`src/rtl/itch_pkg.sv`:
```
// Shared constants and types for the ITCH message front end and decoder bank.
package itch_pkg;

    localparam int MAX_BYTES = 64;

    localparam logic [7:0] TYPE_ADD     = 8'h41;  // 'A'
    localparam logic [7:0] TYPE_EXECUTE = 8'h45;  // 'E'
    localparam logic [7:0] TYPE_CANCEL  = 8'h58;  // 'X'
    localparam logic [7:0] TYPE_DELETE  = 8'h44;  // 'D'
    localparam logic [7:0] TYPE_REPLACE = 8'h55;  // 'U'

    localparam int DISP_ADD     = 0;
    localparam int DISP_EXECUTE = 1;
    localparam int DISP_CANCEL  = 2;
    localparam int DISP_DELETE  = 3;
    localparam int DISP_REPLACE = 4;
    localparam int DISP_W       = 5;

    typedef enum logic [2:0] {
        LEN_HI,
        LEN_LO,
        BODY,
        SKIP,
        DISPATCH
    } state_t;

endpackage

```
`src/rtl/itch_type_decode.sv`:
```
// Maps an ITCH message-type byte to a one-hot decoder select plus a known flag.
module itch_type_decode
    import itch_pkg::*;
(
    input  logic [7:0]        type_byte,
    output logic [DISP_W-1:0] onehot,
    output logic              known
);

    always_comb begin
        // NOTE: every output gets a default before the case so no latch is inferred.
        onehot = '0;
        case (type_byte)
            TYPE_ADD:     onehot[DISP_ADD]     = 1'b1;
            TYPE_EXECUTE: onehot[DISP_EXECUTE] = 1'b1;
            TYPE_CANCEL:  onehot[DISP_CANCEL]  = 1'b1;
            TYPE_DELETE:  onehot[DISP_DELETE]  = 1'b1;
            TYPE_REPLACE: onehot[DISP_REPLACE] = 1'b1;
            default:      ;
        endcase
        known = |onehot;
    end

endmodule

```
`src/rtl/itch_msg_dispatcher.sv`:
```
// Length-prefixed ITCH stream framer: assembles each message left-aligned and
// strobes the decoder chosen by its type byte; bad frames are skipped and counted.
module itch_msg_dispatcher #(
    parameter int MAX_BYTES = itch_pkg::MAX_BYTES,
    parameter int CNT_W     = 16
) (
    input  logic                        clk,
    input  logic                        rst,
    input  logic [7:0]                  in_data,
    input  logic                        in_valid,
    output logic                        in_ready,
    output logic [8*MAX_BYTES-1:0]      payload,
    output logic [itch_pkg::DISP_W-1:0] dispatch,
    output logic [15:0]                 msg_len,
    output logic [CNT_W-1:0]            msg_count,
    output logic [CNT_W-1:0]            drop_count,
    output logic [CNT_W-1:0]            unknown_count
);
    import itch_pkg::*;

    localparam int          PW      = 8 * MAX_BYTES;
    localparam logic [15:0] MAX_LEN = 16'(MAX_BYTES);

    state_t            state;
    logic [15:0]       len_q;
    logic [15:0]       idx;       // body byte index in BODY, bytes left in SKIP
    logic [PW-1:0]     buffer;
    logic [PW-1:0]     buf_next;
    logic [15:0]       len_full;
    logic              accept;
    logic [DISP_W-1:0] type_onehot;
    logic              type_known;

    assign accept   = in_valid && in_ready;
    assign len_full = {len_q[15:8], in_data};

    // The buffer is zeroed at frame start, so OR-ing the shifted byte places it.
    assign buf_next = buffer | ({in_data, {(PW-8){1'b0}}} >> {idx, 3'b000});

    // Decode from buf_next so a 1-byte message sees its own type byte.
    itch_type_decode u_type_decode (
        .type_byte (buf_next[PW-1 -: 8]),
        .onehot    (type_onehot),
        .known     (type_known)
    );

    // NOTE: the assembly buffer has no reset; it is cleared at the start of every frame.
    always_ff @(posedge clk) begin
        if (state == LEN_LO && accept) begin
            buffer <= '0;
        end else if (state == BODY && accept) begin
            buffer <= buf_next;
        end
    end

    always_ff @(posedge clk) begin
        if (rst) begin
            state         <= LEN_HI;
            in_ready      <= 1'b1;
            len_q         <= '0;
            idx           <= '0;
            payload       <= '0;
            msg_len       <= '0;
            dispatch      <= '0;
            msg_count     <= '0;
            drop_count    <= '0;
            unknown_count <= '0;
        end else begin
            dispatch <= '0;
            case (state)
                LEN_HI: begin
                    if (accept) begin
                        len_q[15:8] <= in_data;
                        state       <= LEN_LO;
                    end
                end
                LEN_LO: begin
                    if (accept) begin
                        len_q <= len_full;
                        if (len_full == 16'd0) begin
                            drop_count <= drop_count + 1'b1;
                            state      <= LEN_HI;
                        end else if (len_full > MAX_LEN) begin
                            drop_count <= drop_count + 1'b1;
                            idx        <= len_full;
                            state      <= SKIP;
                        end else begin
                            idx   <= '0;
                            state <= BODY;
                        end
                    end
                end
                BODY: begin
                    if (accept) begin
                        idx <= idx + 16'd1;
                        if (idx == len_q - 16'd1) begin
                            // Outputs register here so they are visible in the DISPATCH cycle.
                            payload  <= buf_next;
                            msg_len  <= len_q;
                            dispatch <= type_onehot;
                            if (type_known) msg_count     <= msg_count + 1'b1;
                            else            unknown_count <= unknown_count + 1'b1;
                            in_ready <= 1'b0;
                            state    <= DISPATCH;
                        end
                    end
                end
                SKIP: begin
                    if (accept) begin
                        idx <= idx - 16'd1;
                        if (idx == 16'd1) state <= LEN_HI;
                    end
                end
                DISPATCH: begin
                    in_ready <= 1'b1;
                    state    <= LEN_HI;
                end
                default: begin
                    in_ready <= 1'b1;
                    state    <= LEN_HI;
                end
            endcase
        end
    end

endmodule

```
`config.mk`:
```
export PLATFORM = asap7
export DESIGN_NAME = itch_msg_dispatcher
export DESIGN_NICKNAME = d
export VERILOG_FILES = /design/src/rtl/itch_pkg.sv /design/src/rtl/itch_type_decode.sv /design/src/rtl/itch_msg_dispatcher.sv
export SDC_FILE = /design/constraint.sdc
export NUM_CORES = 2
export LEC_CHECK = 0
export BUFFER_PORTS_ARGS = -buffer_cell BUFx2_ASAP7_75t_R
export CAP_MARGIN = 20
export CORE_MARGIN = 2
export CORE_UTILIZATION = 50
export CORNER = BC
export CTS_BUF_LIST = BUFx2_ASAP7_75t_R
export DETAILED_ROUTE_END_ITERATION = 12
export PLACE_DENSITY = 0.71
export SETUP_SLACK_MARGIN = 5.0
export SYNTH_ARGS = -nofsm -noshare
export SYNTH_HDL_FRONTEND = slang
export SYNTH_SLANG_ARGS = --single-unit
```
`constraint.sdc`:
```
# times in ps, capacitances in fF
create_clock -name clk -period 771 [get_ports clk]
set_input_delay 77.1 -clock clk [delete_from_list [all_inputs] [get_ports clk]]
set_output_delay 77.1 -clock clk [all_outputs]
set_load 2 [all_outputs]
```
`asap7_excerpts/config.mk`:
```
# From asap7/config.mk (excerpt)
# A value set with ?= is a default, which the design's own settings replace.
export DONT_USE_CELLS          = *x1p*_ASAP7* *xp*_ASAP7*
export DONT_USE_CELLS          += SDF* ICG*
export IO_PLACER_H             ?= M4
export IO_PLACER_V             ?= M5
export MIN_ROUTING_LAYER       ?= M2
export MIN_CLK_ROUTING_LAYER   ?= M4
export MAX_ROUTING_LAYER       ?= M7
```
`asap7_excerpts/tech.lef`:
```
# From asap7/lef/asap7_tech_1x_201209.lef (excerpt)
LAYER M1
  TYPE ROUTING ;
  DIRECTION VERTICAL ;
  PITCH 0.036 ;
  WIDTH 0.018 ;
END M1
LAYER M2
  TYPE ROUTING ;
  DIRECTION HORIZONTAL ;
  WIDTH 0.018 ;
  PITCH 0.045 0.036 ;
END M2
LAYER M3
  TYPE ROUTING ;
  DIRECTION VERTICAL ;
  PITCH 0.036 ;
  WIDTH 0.018 ;
END M3
LAYER M4
  TYPE ROUTING ;
  DIRECTION HORIZONTAL ;
  PITCH 0.048 ;
  WIDTH 0.024 ;
END M4
LAYER M5
  TYPE ROUTING ;
  DIRECTION VERTICAL ;
  PITCH 0.048 ;
  WIDTH 0.024 ;
END M5
LAYER M6
  TYPE ROUTING ;
  DIRECTION HORIZONTAL ;
  PITCH 0.064 ;
  WIDTH 0.032 ;
END M6
LAYER M7
  TYPE ROUTING ;
  DIRECTION VERTICAL ;
  PITCH 0.064 ;
  WIDTH 0.032 ;
  TYPE ROUTING ;
  DIRECTION VERTICAL ;
END M7
# From asap7/lef/asap7sc7p5t_28_R_1x_220121a.lef (excerpt)
SITE asap7sc7p5t
  CLASS CORE ;
  SIZE 0.054 BY 0.270 ;
END asap7sc7p5t
```
`asap7_excerpts/setRC.tcl`:
```
# From asap7/setRC.tcl (excerpt)
# Resistance in kohm and capacitance in fF, per um of wire. Final timing uses extracted values instead.
set_layer_rc -layer M2 -resistance 4.62311E-02 -capacitance 1.84542E-01
set_layer_rc -layer M3 -resistance 3.63251E-02 -capacitance 1.53955E-01
set_layer_rc -layer M4 -resistance 2.03083E-02 -capacitance 1.89434E-01
set_layer_rc -layer M5 -resistance 1.93005E-02 -capacitance 1.71593E-01
set_layer_rc -layer M6 -resistance 1.18619E-02 -capacitance 1.76146E-01
set_layer_rc -layer M7 -resistance 1.25311E-02 -capacitance 1.47030E-01
set_wire_rc -signal -resistance 3.23151E-02 -capacitance 1.73323E-01
set_wire_rc -clock -resistance 5.13971E-02 -capacitance 1.44549E-01
```
`asap7_excerpts/cells.lib`:
```
/* Excerpt of the cell library that the flow read, with its values unchanged. It holds, for a
   selection of cell families, the type with the most total area after synthesis. Some cells of the
   worst setup path after synthesis are included. Delay tables are given for some arcs of that path.
   The other tables are samples, cut to their first index points. All files have the units and
   conditions of the first. Other cells, attributes and tables are omitted. */
/* asap7/lib/NLDM/asap7sc7p5t_AO_RVT_FF_nldm_211120.lib.gz */
library (asap7sc7p5t_AO_RVT_FF_nldm_211120) {
  delay_model : table_lookup;
  capacitive_load_unit (1,ff);
  leakage_power_unit : "1pW";
  time_unit : "1ps";
  voltage_unit : "1V";
  nom_temperature : 0;
  nom_voltage : 0.77;
  operating_conditions (PVT_0P77V_0C) {
    process : 1;
    temperature : 0;
    voltage : 0.77;
  }
  cell (AOI211x1_ASAP7_75t_R) {
    area : 0.17496;
    leakage_power () {
      value : 49.4074;
    }
    pin (Y) {
      direction : output;
      function : "(!A1 * !B * !C) + (!A2 * !B * !C)";
    }
    pin (A1) {
      direction : input;
      capacitance : 0.91577;
    }
    pin (A2) {
      direction : input;
      capacitance : 0.997;
    }
    pin (B) {
      direction : input;
      capacitance : 0.975073;
    }
    pin (C) {
      direction : input;
      capacitance : 1.05968;
    }
  }
}
/* asap7/lib/NLDM/asap7sc7p5t_INVBUF_RVT_FF_nldm_220122.lib.gz */
library (asap7sc7p5t_INVBUF_RVT_FF_nldm_211120) {
  lu_table_template (delay_template_7x7_x1) {
    variable_1 : input_net_transition;
    variable_2 : total_output_net_capacitance;
  }
  cell (BUFx3_ASAP7_75t_R) {
    area : 0.08748;
    pin (Y) {
      direction : output;
      function : "A";
      timing () {
        related_pin : "A";
        timing_sense : positive_unate;
        timing_type : combinational;
        cell_rise (delay_template_7x7_x1) {
          index_1 ("5, 10, 20, 40, 80, 160, 320");
          index_2 ("1.44, 2.88, 5.76, 11.52, 23.04, 46.08, 92.16");
          values ( \
            "11.5991, 13.2707, 16.1685, 21.4832, 31.7658, 52.1587, 92.8633", \
            "13.1278, 14.7776, 17.6644, 22.9715, 33.2555, 53.6453, 94.3518", \
            "15.8255, 17.495, 20.3944, 25.6585, 35.9459, 56.3511, 97.0527", \
            "19.397, 21.1285, 24.0605, 29.4169, 39.6587, 60.0748, 100.767", \
            "24.01, 25.8579, 28.8689, 34.2457, 44.549, 64.9698, 105.804", \
            "29.7434, 31.8028, 35.0564, 40.4207, 50.6544, 71.1613, 111.883", \
            "36.184, 38.5544, 42.1955, 48.0169, 58.3653, 78.6883, 119.356" \
          );
        }
      }
    }
    pin (A) {
      direction : input;
      capacitance : 0.693513;
    }
  }
  cell (INVx1_ASAP7_75t_R) {
    area : 0.04374;
    leakage_power () {
      value : 32.6162;
    }
    pin (Y) {
      direction : output;
      function : "!A";
    }
    pin (A) {
      direction : input;
      capacitance : 0.683716;
    }
  }
}
/* asap7/lib/NLDM/asap7sc7p5t_OA_RVT_FF_nldm_211120.lib.gz */
library (asap7sc7p5t_OA_RVT_FF_nldm_211120) {
  cell (OA21x2_ASAP7_75t_R) {
    area : 0.10206;
    leakage_power () {
      value : 118.393;
    }
    pin (Y) {
      direction : output;
      function : "(A1 * B) + (A2 * B)";
    }
    pin (A1) {
      direction : input;
      capacitance : 0.618357;
    }
    pin (A2) {
      direction : input;
      capacitance : 0.64849;
    }
    pin (B) {
      direction : input;
      capacitance : 0.636321;
    }
  }
}
/* asap7/lib/NLDM/asap7sc7p5t_SIMPLE_RVT_FF_nldm_211120.lib.gz */
library (asap7sc7p5t_SIMPLE_RVT_FF_nldm_250407) {
  lu_table_template (delay_template_7x7) {
    variable_1 : input_net_transition;
    variable_2 : total_output_net_capacitance;
  }
  cell (AND4x1_ASAP7_75t_R) {
    area : 0.10206;
    pin (Y) {
      direction : output;
      function : "(A * B * C * D)";
      timing () {
        related_pin : "D";
        timing_sense : positive_unate;
        timing_type : combinational;
        cell_rise (delay_template_7x7) {
          index_1 ("5, 10, 20, 40, 80, 160, 320");
          index_2 ("0.72, 1.44, 2.88, 5.76, 11.52, 23.04, 46.08");
          values ( \
            "21.5407, 24.4278, 29.2699, 37.665, 53.196, 83.5155, 143.911", \
            "22.1376, 25.022, 29.858, 38.2563, 53.791, 84.1086, 144.489", \
            "23.1777, 26.0617, 30.894, 39.2961, 54.8279, 85.1505, 145.556", \
            "24.6138, 27.5692, 32.4811, 40.9674, 56.5559, 86.8762, 147.269", \
            "26.7493, 29.7651, 34.758, 43.3363, 59.0565, 89.5232, 149.919", \
            "29.9204, 33.1069, 38.3001, 47.0652, 62.9146, 93.4259, 153.977", \
            "34.1975, 37.717, 43.3561, 52.6223, 68.9572, 99.7136, 160.329" \
          );
        }
      }
    }
    pin (A) {
      direction : input;
      capacitance : 0.65759;
    }
    pin (B) {
      direction : input;
      capacitance : 0.613859;
    }
    pin (C) {
      direction : input;
      capacitance : 0.612111;
    }
    pin (D) {
      direction : input;
      capacitance : 0.630056;
    }
  }
  cell (NOR2x1_ASAP7_75t_R) {
    area : 0.08748;
    cell_leakage_power : 45.8729;
    leakage_power () {
      value : 45.8729;
    }
    pin (Y) {
      direction : output;
      function : "(!A * !B)";
    }
    pin (A) {
      direction : input;
      capacitance : 1.08944;
    }
    pin (B) {
      direction : input;
      capacitance : 1.10419;
    }
  }
  cell (OR3x1_ASAP7_75t_R) {
    area : 0.08748;
    pin (Y) {
      direction : output;
      function : "(A) + (B) + (C)";
      timing () {
        related_pin : "B";
        timing_sense : positive_unate;
        timing_type : combinational;
        cell_fall (delay_template_7x7) {
          index_1 ("5, 10, 20, 40, 80, 160, 320");
          index_2 ("0.72, 1.44, 2.88, 5.76, 11.52, 23.04, 46.08");
          values ( \
            "19.2169, 21.7814, 26.0397, 33.4254, 47.1044, 73.8192, 127.044", \
            "20.2748, 22.8326, 27.0857, 34.4821, 48.1633, 74.8882, 128.115", \
            "22.4748, 25.0305, 29.2927, 36.6892, 50.3726, 77.0935, 130.352", \
            "25.9875, 28.6273, 33.0291, 40.5594, 54.3197, 81.0686, 134.302", \
            "31.447, 34.216, 38.7115, 46.3394, 60.2711, 87.1582, 140.417", \
            "40.3625, 43.3191, 47.9924, 55.8124, 69.782, 96.7108, 150.181", \
            "54.7927, 58.0733, 63.2417, 71.4313, 85.6963, 112.686, 165.906" \
          );
        }
      }
    }
    pin (A) {
      direction : input;
      capacitance : 0.653695;
    }
    pin (B) {
      direction : input;
      capacitance : 0.613187;
    }
    pin (C) {
      direction : input;
      capacitance : 0.646268;
    }
  }
}
/* asap7/lib/NLDM/asap7sc7p5t_SEQ_RVT_FF_nldm_220123.lib */
library (asap7sc7p5t_SEQ_RVT_FF_nldm_220123) {
  power_lut_template (passive_power_template_7x1) {
    variable_1 : input_transition_time;
  }
  cell (DFFHQNx1_ASAP7_75t_R) {
    area : 0.2916;
    leakage_power () {
      value : 150.698;
    }
    pin (QN) {
      direction : output;
      function : "IQN";
    }
    pin (CLK) {
      direction : input;
      capacitance : 0.52201;
      internal_power () {
        when : "(!D * !QN)";
        fall_power (passive_power_template_7x1) {
          index_1 ("5, 10, 20");
          values ( \
            "0.729938, 0.724046, 0.718802" \
          );
        }
      }
    }
    pin (D) {
      direction : input;
      capacitance : 0.62135;
    }
    ff (IQN,IQNN) {
      clocked_on : "CLK";
      next_state : "!D";
    }
  }
}
```
; Word-level counts from Yosys, hierarchy flattened
; Index checks and enable logic that the tools add are counted.
[totals]
out_inout_bits = 582
inputBits = 11
elab_cells = 90
reg_bits = 1129
[classes]
shift = 1
reduce_logical = 19
n_bitwise = 7
n_addsub = 6
n_mux = 27
eq_ne = 17
order_cmp = 1
[op_table]
columns = operator, count
row1 = 512-bit bitwise OR, 1
row2 = 512-bit by 19-bit >> shifter with 512-bit output, 1
row3 = 16-bit 2-to-1 mux, 7
row4 = 16-bit by 1-bit adder with 16-bit output (second input constant), 4
row5 = 16-bit case mux with 3 select lines, 1
row6 = 8-bit by 7-bit == test with 1-bit output (second input constant), 5
row7 = 16-bit by 1-bit subtractor with 16-bit output (second input constant), 2
row8 = 3-bit 2-to-1 mux, 6
row9 = 16-bit by 1-bit == test with 1-bit output (second input constant), 1
row10 = 16-bit == test, 1
row11 = 16-bit by 7-bit greater-than comparator with 1-bit output (second input constant), 1
row12 = 16-bit logical NOT, 1
row13 = 8-bit case mux with 2 select lines, 1
row14 = 2-bit != test (second input constant), 6
row15 = 3-bit case mux with 4 select lines, 1
row16 = 3-bit AND reduction, 4
row17 = 1-bit 2-to-1 mux, 8
row18 = 8-bit 2-to-1 mux, 1
row19 = 4-bit AND reduction, 2
row20 = 3-bit by 2-bit == test with 1-bit output (second input constant), 2
row21 = 1-bit NOT, 6
row22 = 6-bit AND reduction, 1
row23 = 5-bit AND reduction, 1
row24 = 5-bit OR reduction, 1
row25 = other kinds (11), 13

; Depth between registers and ports, before layout
[depth]
word_depth = 7
depth_mapped = 12
depth_no_buf = 8

; Modules after synthesis
; Synthesis repeated with hierarchy kept, for this count alone.
[unflattened]
cells_unflattened = 4879
hier_area_um2 = 706.168
[modules_own_cells]
columns = mod, area_each_um2, n_inst, cells_each, seq_area_each_um2
row1 = itch_msg_dispatcher, 704.462, 1, 4861, 329.216
row2 = itch_type_decode, 1.706, 1, 18, 0.000

; Worst setup path before layout
; OpenSTA, ideal clock, no wires.
[synth_timing]
kind = reg-to-reg
startpoint = register len_q[3]
endpoint = register payload[434]
n_path_buf = 5
setup_ps = 13.8
synth_period_minus_slack_ps = 318.1
stages_incl_launch_ff = 13
path_slack_ps = 452.9
required_ps = 757.2
arrival_time_ps = 304.3
path_cell_list = DFFHQNx1 -> BUFx4f -> AND4x1 -> BUFx3 -> AND4x1 -> XNOR2x2 -> OR5x1 -> OR3x1 -> OR3x1 -> BUFx3 -> BUFx4f -> BUFx3 -> OAI22x1
[synth_between]
elab_chain_len = 3
[synth_rtl]
columns = element, line
row1 = start: declaration, itch_msg_dispatcher.sv:25  ; logic [15:0] len_q;
row2 = start signal: assignment, itch_msg_dispatcher.sv:79  ; len_q <= len_full;
row3 = 16-bit by 1-bit subtractor with 16-bit output, itch_msg_dispatcher.sv:96  ; if (idx == len_q - 16'd1) begin
row4 = 16-bit == test, itch_msg_dispatcher.sv:96
row5 = 3-bit AND reduction (no source line), --
row6 = end signal: assignment, itch_msg_dispatcher.sv:98  ; payload <= buf_next;
row7 = end: declaration, itch_msg_dispatcher.sv:12  ; output logic [8*MAX_BYTES-1:0] payload,
; Every way passes these cells.
; A chain may end at the register's enable or synchronous reset.

; Worst setup path after layout
[layout_timing]
startpoint = register idx[2]
endpoint = register payload[79]
[layout_between]
elab_chain_len = 2
word_cells_on_any_way = 4
classes_between = eq/ne: 1 / shift: 1 / bitwise: 1 / reduce/logical: 1
[layout_rtl]
columns = element, line
row1 = start: declaration, itch_msg_dispatcher.sv:26  ; logic [15:0] idx;
row2 = start signal: assignment, itch_msg_dispatcher.sv:85  ; idx <= len_full;
row3 = start signal: assignment, itch_msg_dispatcher.sv:95  ; idx <= idx + 16'd1;
row4 = start signal: assignment, itch_msg_dispatcher.sv:110  ; idx <= idx - 16'd1;
row5 = 512-bit by 19-bit >> shifter with 512-bit output / 16-bit == test (equally long branches), "itch_msg_dispatcher.sv:38, itch_msg_dispatcher.sv:96"
row6 = 512-bit bitwise OR / 3-bit AND reduction (equally long branches), --
; Parallel ways exist; a longest one is shown, timed or not.

; The excerpt's cells in the synthesized netlist
[synth_cell_usage]
columns = cell_type, count, area_um2
row1 = DFFHQNx1, 1129, 329.216
row2 = OA21x2, 868, 88.588
row3 = NOR2x1, 533, 46.627
row4 = INVx1, 637, 27.862
row5 = AOI211x1, 150, 26.244
row6 = OR3x1, 64, 5.599
row7 = BUFx3, 54, 4.724
row8 = AND4x1, 23, 2.347
row9 = other types (29), 1458, 157.945
row10 = total, 4916, 689.153

; Slew, load and delay along the worst setup path after synthesis
; OpenSTA, ideal clock, no wires.
[synth_path_start]
kind = reg-to-reg
launch_clock_arrival_ps = 0.0
[synth_arcs]
columns = cell_type, pins, edge_in_out, in_slew_ps, fanout, load_cap_fF, arc_delay_ps
row1 = DFFHQNx1, CLK->QN, rise->rise, 0.0, 1, 1.09, 33.9
row2 = BUFx4f, A->Y, rise->rise, 15.1, 8, 6.97, 18.4
row3 = AND4x1, D->Y, rise->rise, 13.7, 1, 0.69, 22.4
row4 = BUFx3, A->Y, rise->rise, 10.3, 9, 7.30, 19.2
row5 = AND4x1, C->Y, rise->rise, 17.7, 1, 1.01, 24.3
row6 = XNOR2x2, B->Y, rise->fall, 12.2, 2, 1.50, 26.3
row7 = OR5x1, B->Y, fall->fall, 8.7, 2, 2.01, 33.5
row8 = OR3x1, B->Y, fall->fall, 18.2, 4, 2.46, 27.6
row9 = OR3x1, B->Y, fall->fall, 17.0, 2, 1.27, 23.8
row10 = BUFx3, A->Y, fall->fall, 11.3, 10, 6.79, 19.4
row11 = BUFx4f, A->Y, fall->fall, 14.4, 10, 8.30, 19.7
row12 = BUFx3, A->Y, fall->fall, 13.7, 10, 11.04, 23.7
row13 = OAI22x1, B1->Y, fall->rise, 21.2, 1, 0.62, 12.2
[synth_path_end]
arrival_time_ps = 304.3
required_ps = 757.2
path_slack_ps = 452.9

==> flow_summary.toml <==
[outcome]
run_status = "finished, violations left"
failing_checks = "max-slew violations"

[yosys]
synthTopCellsByArea = "DFFHQNx1_ASAP7_75t_R, OA21x2_ASAP7_75t_R, OAI22x1_ASAP7_75t_R, NOR2x1_ASAP7_75t_R, INVx1_ASAP7_75t_R"
synth.most_common_cell = "DFFHQNx1_ASAP7_75t_R"
synth.cell_area_sq_um = 689
async_reset_ff_share_pct = 0
mappedNetlistNets = 4927
syn_inst = 4916
proportion_of_synthesized_chip_area_in_sequential_cells_pct = 47.8
synth_adder_area_share_pct = 0
share_of_the_synthesized_area_in_compound_gates_ao_oa_aoi_oai_pct = 29.9
yosys.area.top_type = "DFFHQNx1_ASAP7_75t_R"
synth-xor-area-share_pct = 0.861
ys_seq_elements = 1129
synthesis.area_per_instance_sq_um = 0.140
synth_comb_area_leader = "compound AO/OA/AOI/OAI gates"
synth-warning-count = 1
synth_flop_cell = "DFFHQNx1_ASAP7_75t_R"
share_of_synthesized_cell_area_in_and_or_nand_and_nor_gates_pct = 12.6
synth_common_cells = "DFFHQNx1_ASAP7_75t_R, OA21x2_ASAP7_75t_R, INVx1_ASAP7_75t_R"
post_synth_num_cell_types = 37
netlist.area_leader.share_pct = 47.8

[critical_path]
worstSetupEndpointType = "flop"
cell_depth_of_the_worst_flop_to_flop_path = 8
worstPathArrival_ps = 641
regToRegStartpoint = "idx[2]"
worst-r2r-setup-slack_ps = 224
crit-reg2reg-capture = "payload[79]"
worstSetupPathType = "reg -> reg"
cp_data_required_time_ps = 865
timing.critical_path.to = "payload[79]"
worstPathMaxFanout = 102
timing.critical_path.from = "idx[2]"
critical_path.startpoint_type = "flop"

[floorplan]
floorplan.io_pins = 593
core_area_sq_mm = 0.00136
die_x_um = 41.1
die-area_sq_mm = 0.00169
die_y_um = 41.1
start_util_pct = 50.7
placementRows = 136

[sta]
summed_negative_setup_slack_over_all_endpoints_ps = 0
worst_slack_ps = 224
post-route-period-util_pct = 71.0
worstMarginPinSlew_ps = 343
grt_setup_unrepaired = "false"
final.min_clock_period_ps = 547
timing.slew.headroom_pct = -7.06
report.final.hold_viol_count = 0
setup_viol_count_final = 0
final.setup_skew_ps = 12.3
slew_violations = 46
achievable-frequency_mhz = 1830

[pwr]
static-leakage-power_nw = 471
p_sw_share_pct = 32.0
power.density_cell_area_mw_per_mm2 = 6230
pwr-share-comb_pct = 19.5
power.internal_mw = 3.14
total_switching_power_mw = 1.48
ir_drop_mv = 2.72
power.share.clock_pct = 28.6
pwr-share-seq_pct = 51.9

[detailed_routing]
m2_length_mm = 7.19
drt_drc_violations_left = 0
route.detailed.wl_per_inst_um = 3.14
total_vias_in_the_final_route = 47200
drtPass1Iterations = 4
first_iter_violations = 1090
postRouteAntennaNets = 0
detailroute.wirelength.m4_mm = 2.23
detailroute.wirelength.m3_mm = 8.17
detail_route.wirelength_mm = 18.2
avgViaCountPerCell = 8.14

[clock_network]
ctsRootBufferMaster = "BUFx2_ASAP7_75t_R"
cts_clk_pin_slew_worst_paths_ps = 20
clock_path_buffers = 3
cts.repair.resized = 0
clock_sink_count = 1129
tritoncts = "built"
cts.htree.levels = 4
clk_latency_worst_skew_pair_ps = 113
cts-buffers-inserted = 190

[cells_and_area]
num_antenna_cells = 0
area_growth_syn_to_layout_pct = 7.37
nNetsFinal = 5348
drive_gt1_share_pct = 40.3

[global_route]
first_global_vias = 41200
global_route.usage.total_pct = 12.3
grt_first_pass_wirelength_mm = 26.0
grt_max_degree = 144
gr-total-overflow = 0

[placed_design]
io_buffers = 592
dpl.hpwl_mm = 12.1
detailedPlace.worstSlack_ps = 300
gp_routability_congestion = 0.578

[worst_hold_path]
worstHoldPathType = "in -> reg"

[job]
cap_violations = 0
[registers in the layout, indices dropped and copies added, names as in the netlist]
register       cells
unknown_count     16
payload          512
in_ready           1
idx               16
state              3
dispatch           5
drop_count        16
buffer           512
len_q             16
msg_len           16
msg_count         16
[kinds of logic (layout without fill, tap and decap cells)]
| family | after synthesis | after routing |
|---|---|---|
| xor+xnor | 37 | 37 |
| buf+inv | 1066 | 1611 |
| compound gates | 1722 | 1722 |
| simple gates | 962 | 962 |
| flops | 1129 | 1129 |
[worst max-delay path: stages, from the launching register on]
cell	delay, ps
DFFHQNx1_ASAP7_75t_R	100
XNOR2x2_ASAP7_75t_R	36
XNOR2x2_ASAP7_75t_R	27
AO21x1_ASAP7_75t_R	16
OR5x1_ASAP7_75t_R	32
OR3x1_ASAP7_75t_R	46
OR3x4_ASAP7_75t_R	67
BUFx6f_ASAP7_75t_R	44
OAI22x1_ASAP7_75t_R	37
[cells in the final DEF, fill, tap and decap left out, types with 23 or more instances in the layout]
cell type / instances
OR2x2_ASAP7_75t_R: 46
AND2x2_ASAP7_75t_R: 45
DFFHQNx1_ASAP7_75t_R: 1129
OR3x1_ASAP7_75t_R: 63
AOI211x1_ASAP7_75t_R: 150
AO21x1_ASAP7_75t_R: 75
NOR2x1_ASAP7_75t_R: 533
OA211x2_ASAP7_75t_R: 218
OAI22x1_ASAP7_75t_R: 356
INVx2_ASAP7_75t_R: 29
OA21x2_ASAP7_75t_R: 868
AND3x1_ASAP7_75t_R: 65
BUFx3_ASAP7_75t_R: 30
XNOR2x2_ASAP7_75t_R: 29
AND4x1_ASAP7_75t_R: 23
NAND2x1_ASAP7_75t_R: 109
BUFx2_ASAP7_75t_R: 888
OR4x1_ASAP7_75t_R: 30
INVx1_ASAP7_75t_R: 636
[worst min path at each step]
stage,startpoint,cells past startpoint,end,slack (ps)
floorplan,payload[0],1,payload[0],34
global placement,payload[388],1,payload[388],35
detailed placement,payload[456],1,payload[456],35
CTS,in_data[5],3,len_q[13],0.01
global route,in_data[4],4,len_q[4],3
finish,rst,5,unknown_count[1],22
[area by class of cell]
cell class | count | area [sq um]
Fill cell | 6836 | 620
Sequential cell | 1129 | 329
Multi-Input combinational cell | 2721 | 299
Timing Repair Buffer | 658 | 50.2
Inverter | 637 | 27.9
Clock buffer | 276 | 20.1
Tap cell | 341 | 9.94
Clock inverter | 40 | 3.44
[layer usage]
layer  vias to the layer above  track usage, %  part of all wire (%)
M3                        3008            22.8                    45
M4                         588            5.40                    12
M7                           -               0                     0
M6                           0               0                 0.016
M5                           5            2.84                   3.3
M1                       17500               -                     -
M2                       26200            29.4                    39
[per-stage QoR]
step | util, % | hold WS (ps) | std cells | total power, mW | cell area, sq um
2_1_floorplan | - | 34.4 | 4916 | 3.30 | 689
3_3_place_gp | 52.5 | 35.2 | 5461 | 3.36 | 714
3_5_place_dp | 52.5 | 35.3 | 5461 | 3.36 | 714
4_1_cts | 54.3 | 0.0106 | 5795 | 4.60 | 738
5_1_grt | 54.4 | 3.50 | 5802 | 4.73 | 740
6_report | 54.4 | 21.8 | 5802 | 4.61 | 740
[timing repair]
item,4_1_cts,5_1_grt
hold endpoints to repair,44,3
setup endpoints to repair,0,0
setup buffers,0,0
hold buffers,18,3
[power by group through the flow]
stage	registers [mW]	logic (mW)	clock network, mW
CTS	2.39	0.889	1.32
finish	2.39	0.900	1.32
global route	2.39	0.927	1.40
detailed placement	2.48	0.884	0
floorplan	2.45	0.855	0
global placement	2.48	0.881	0
No activity file was read; power rests on OpenSTA's default activity.
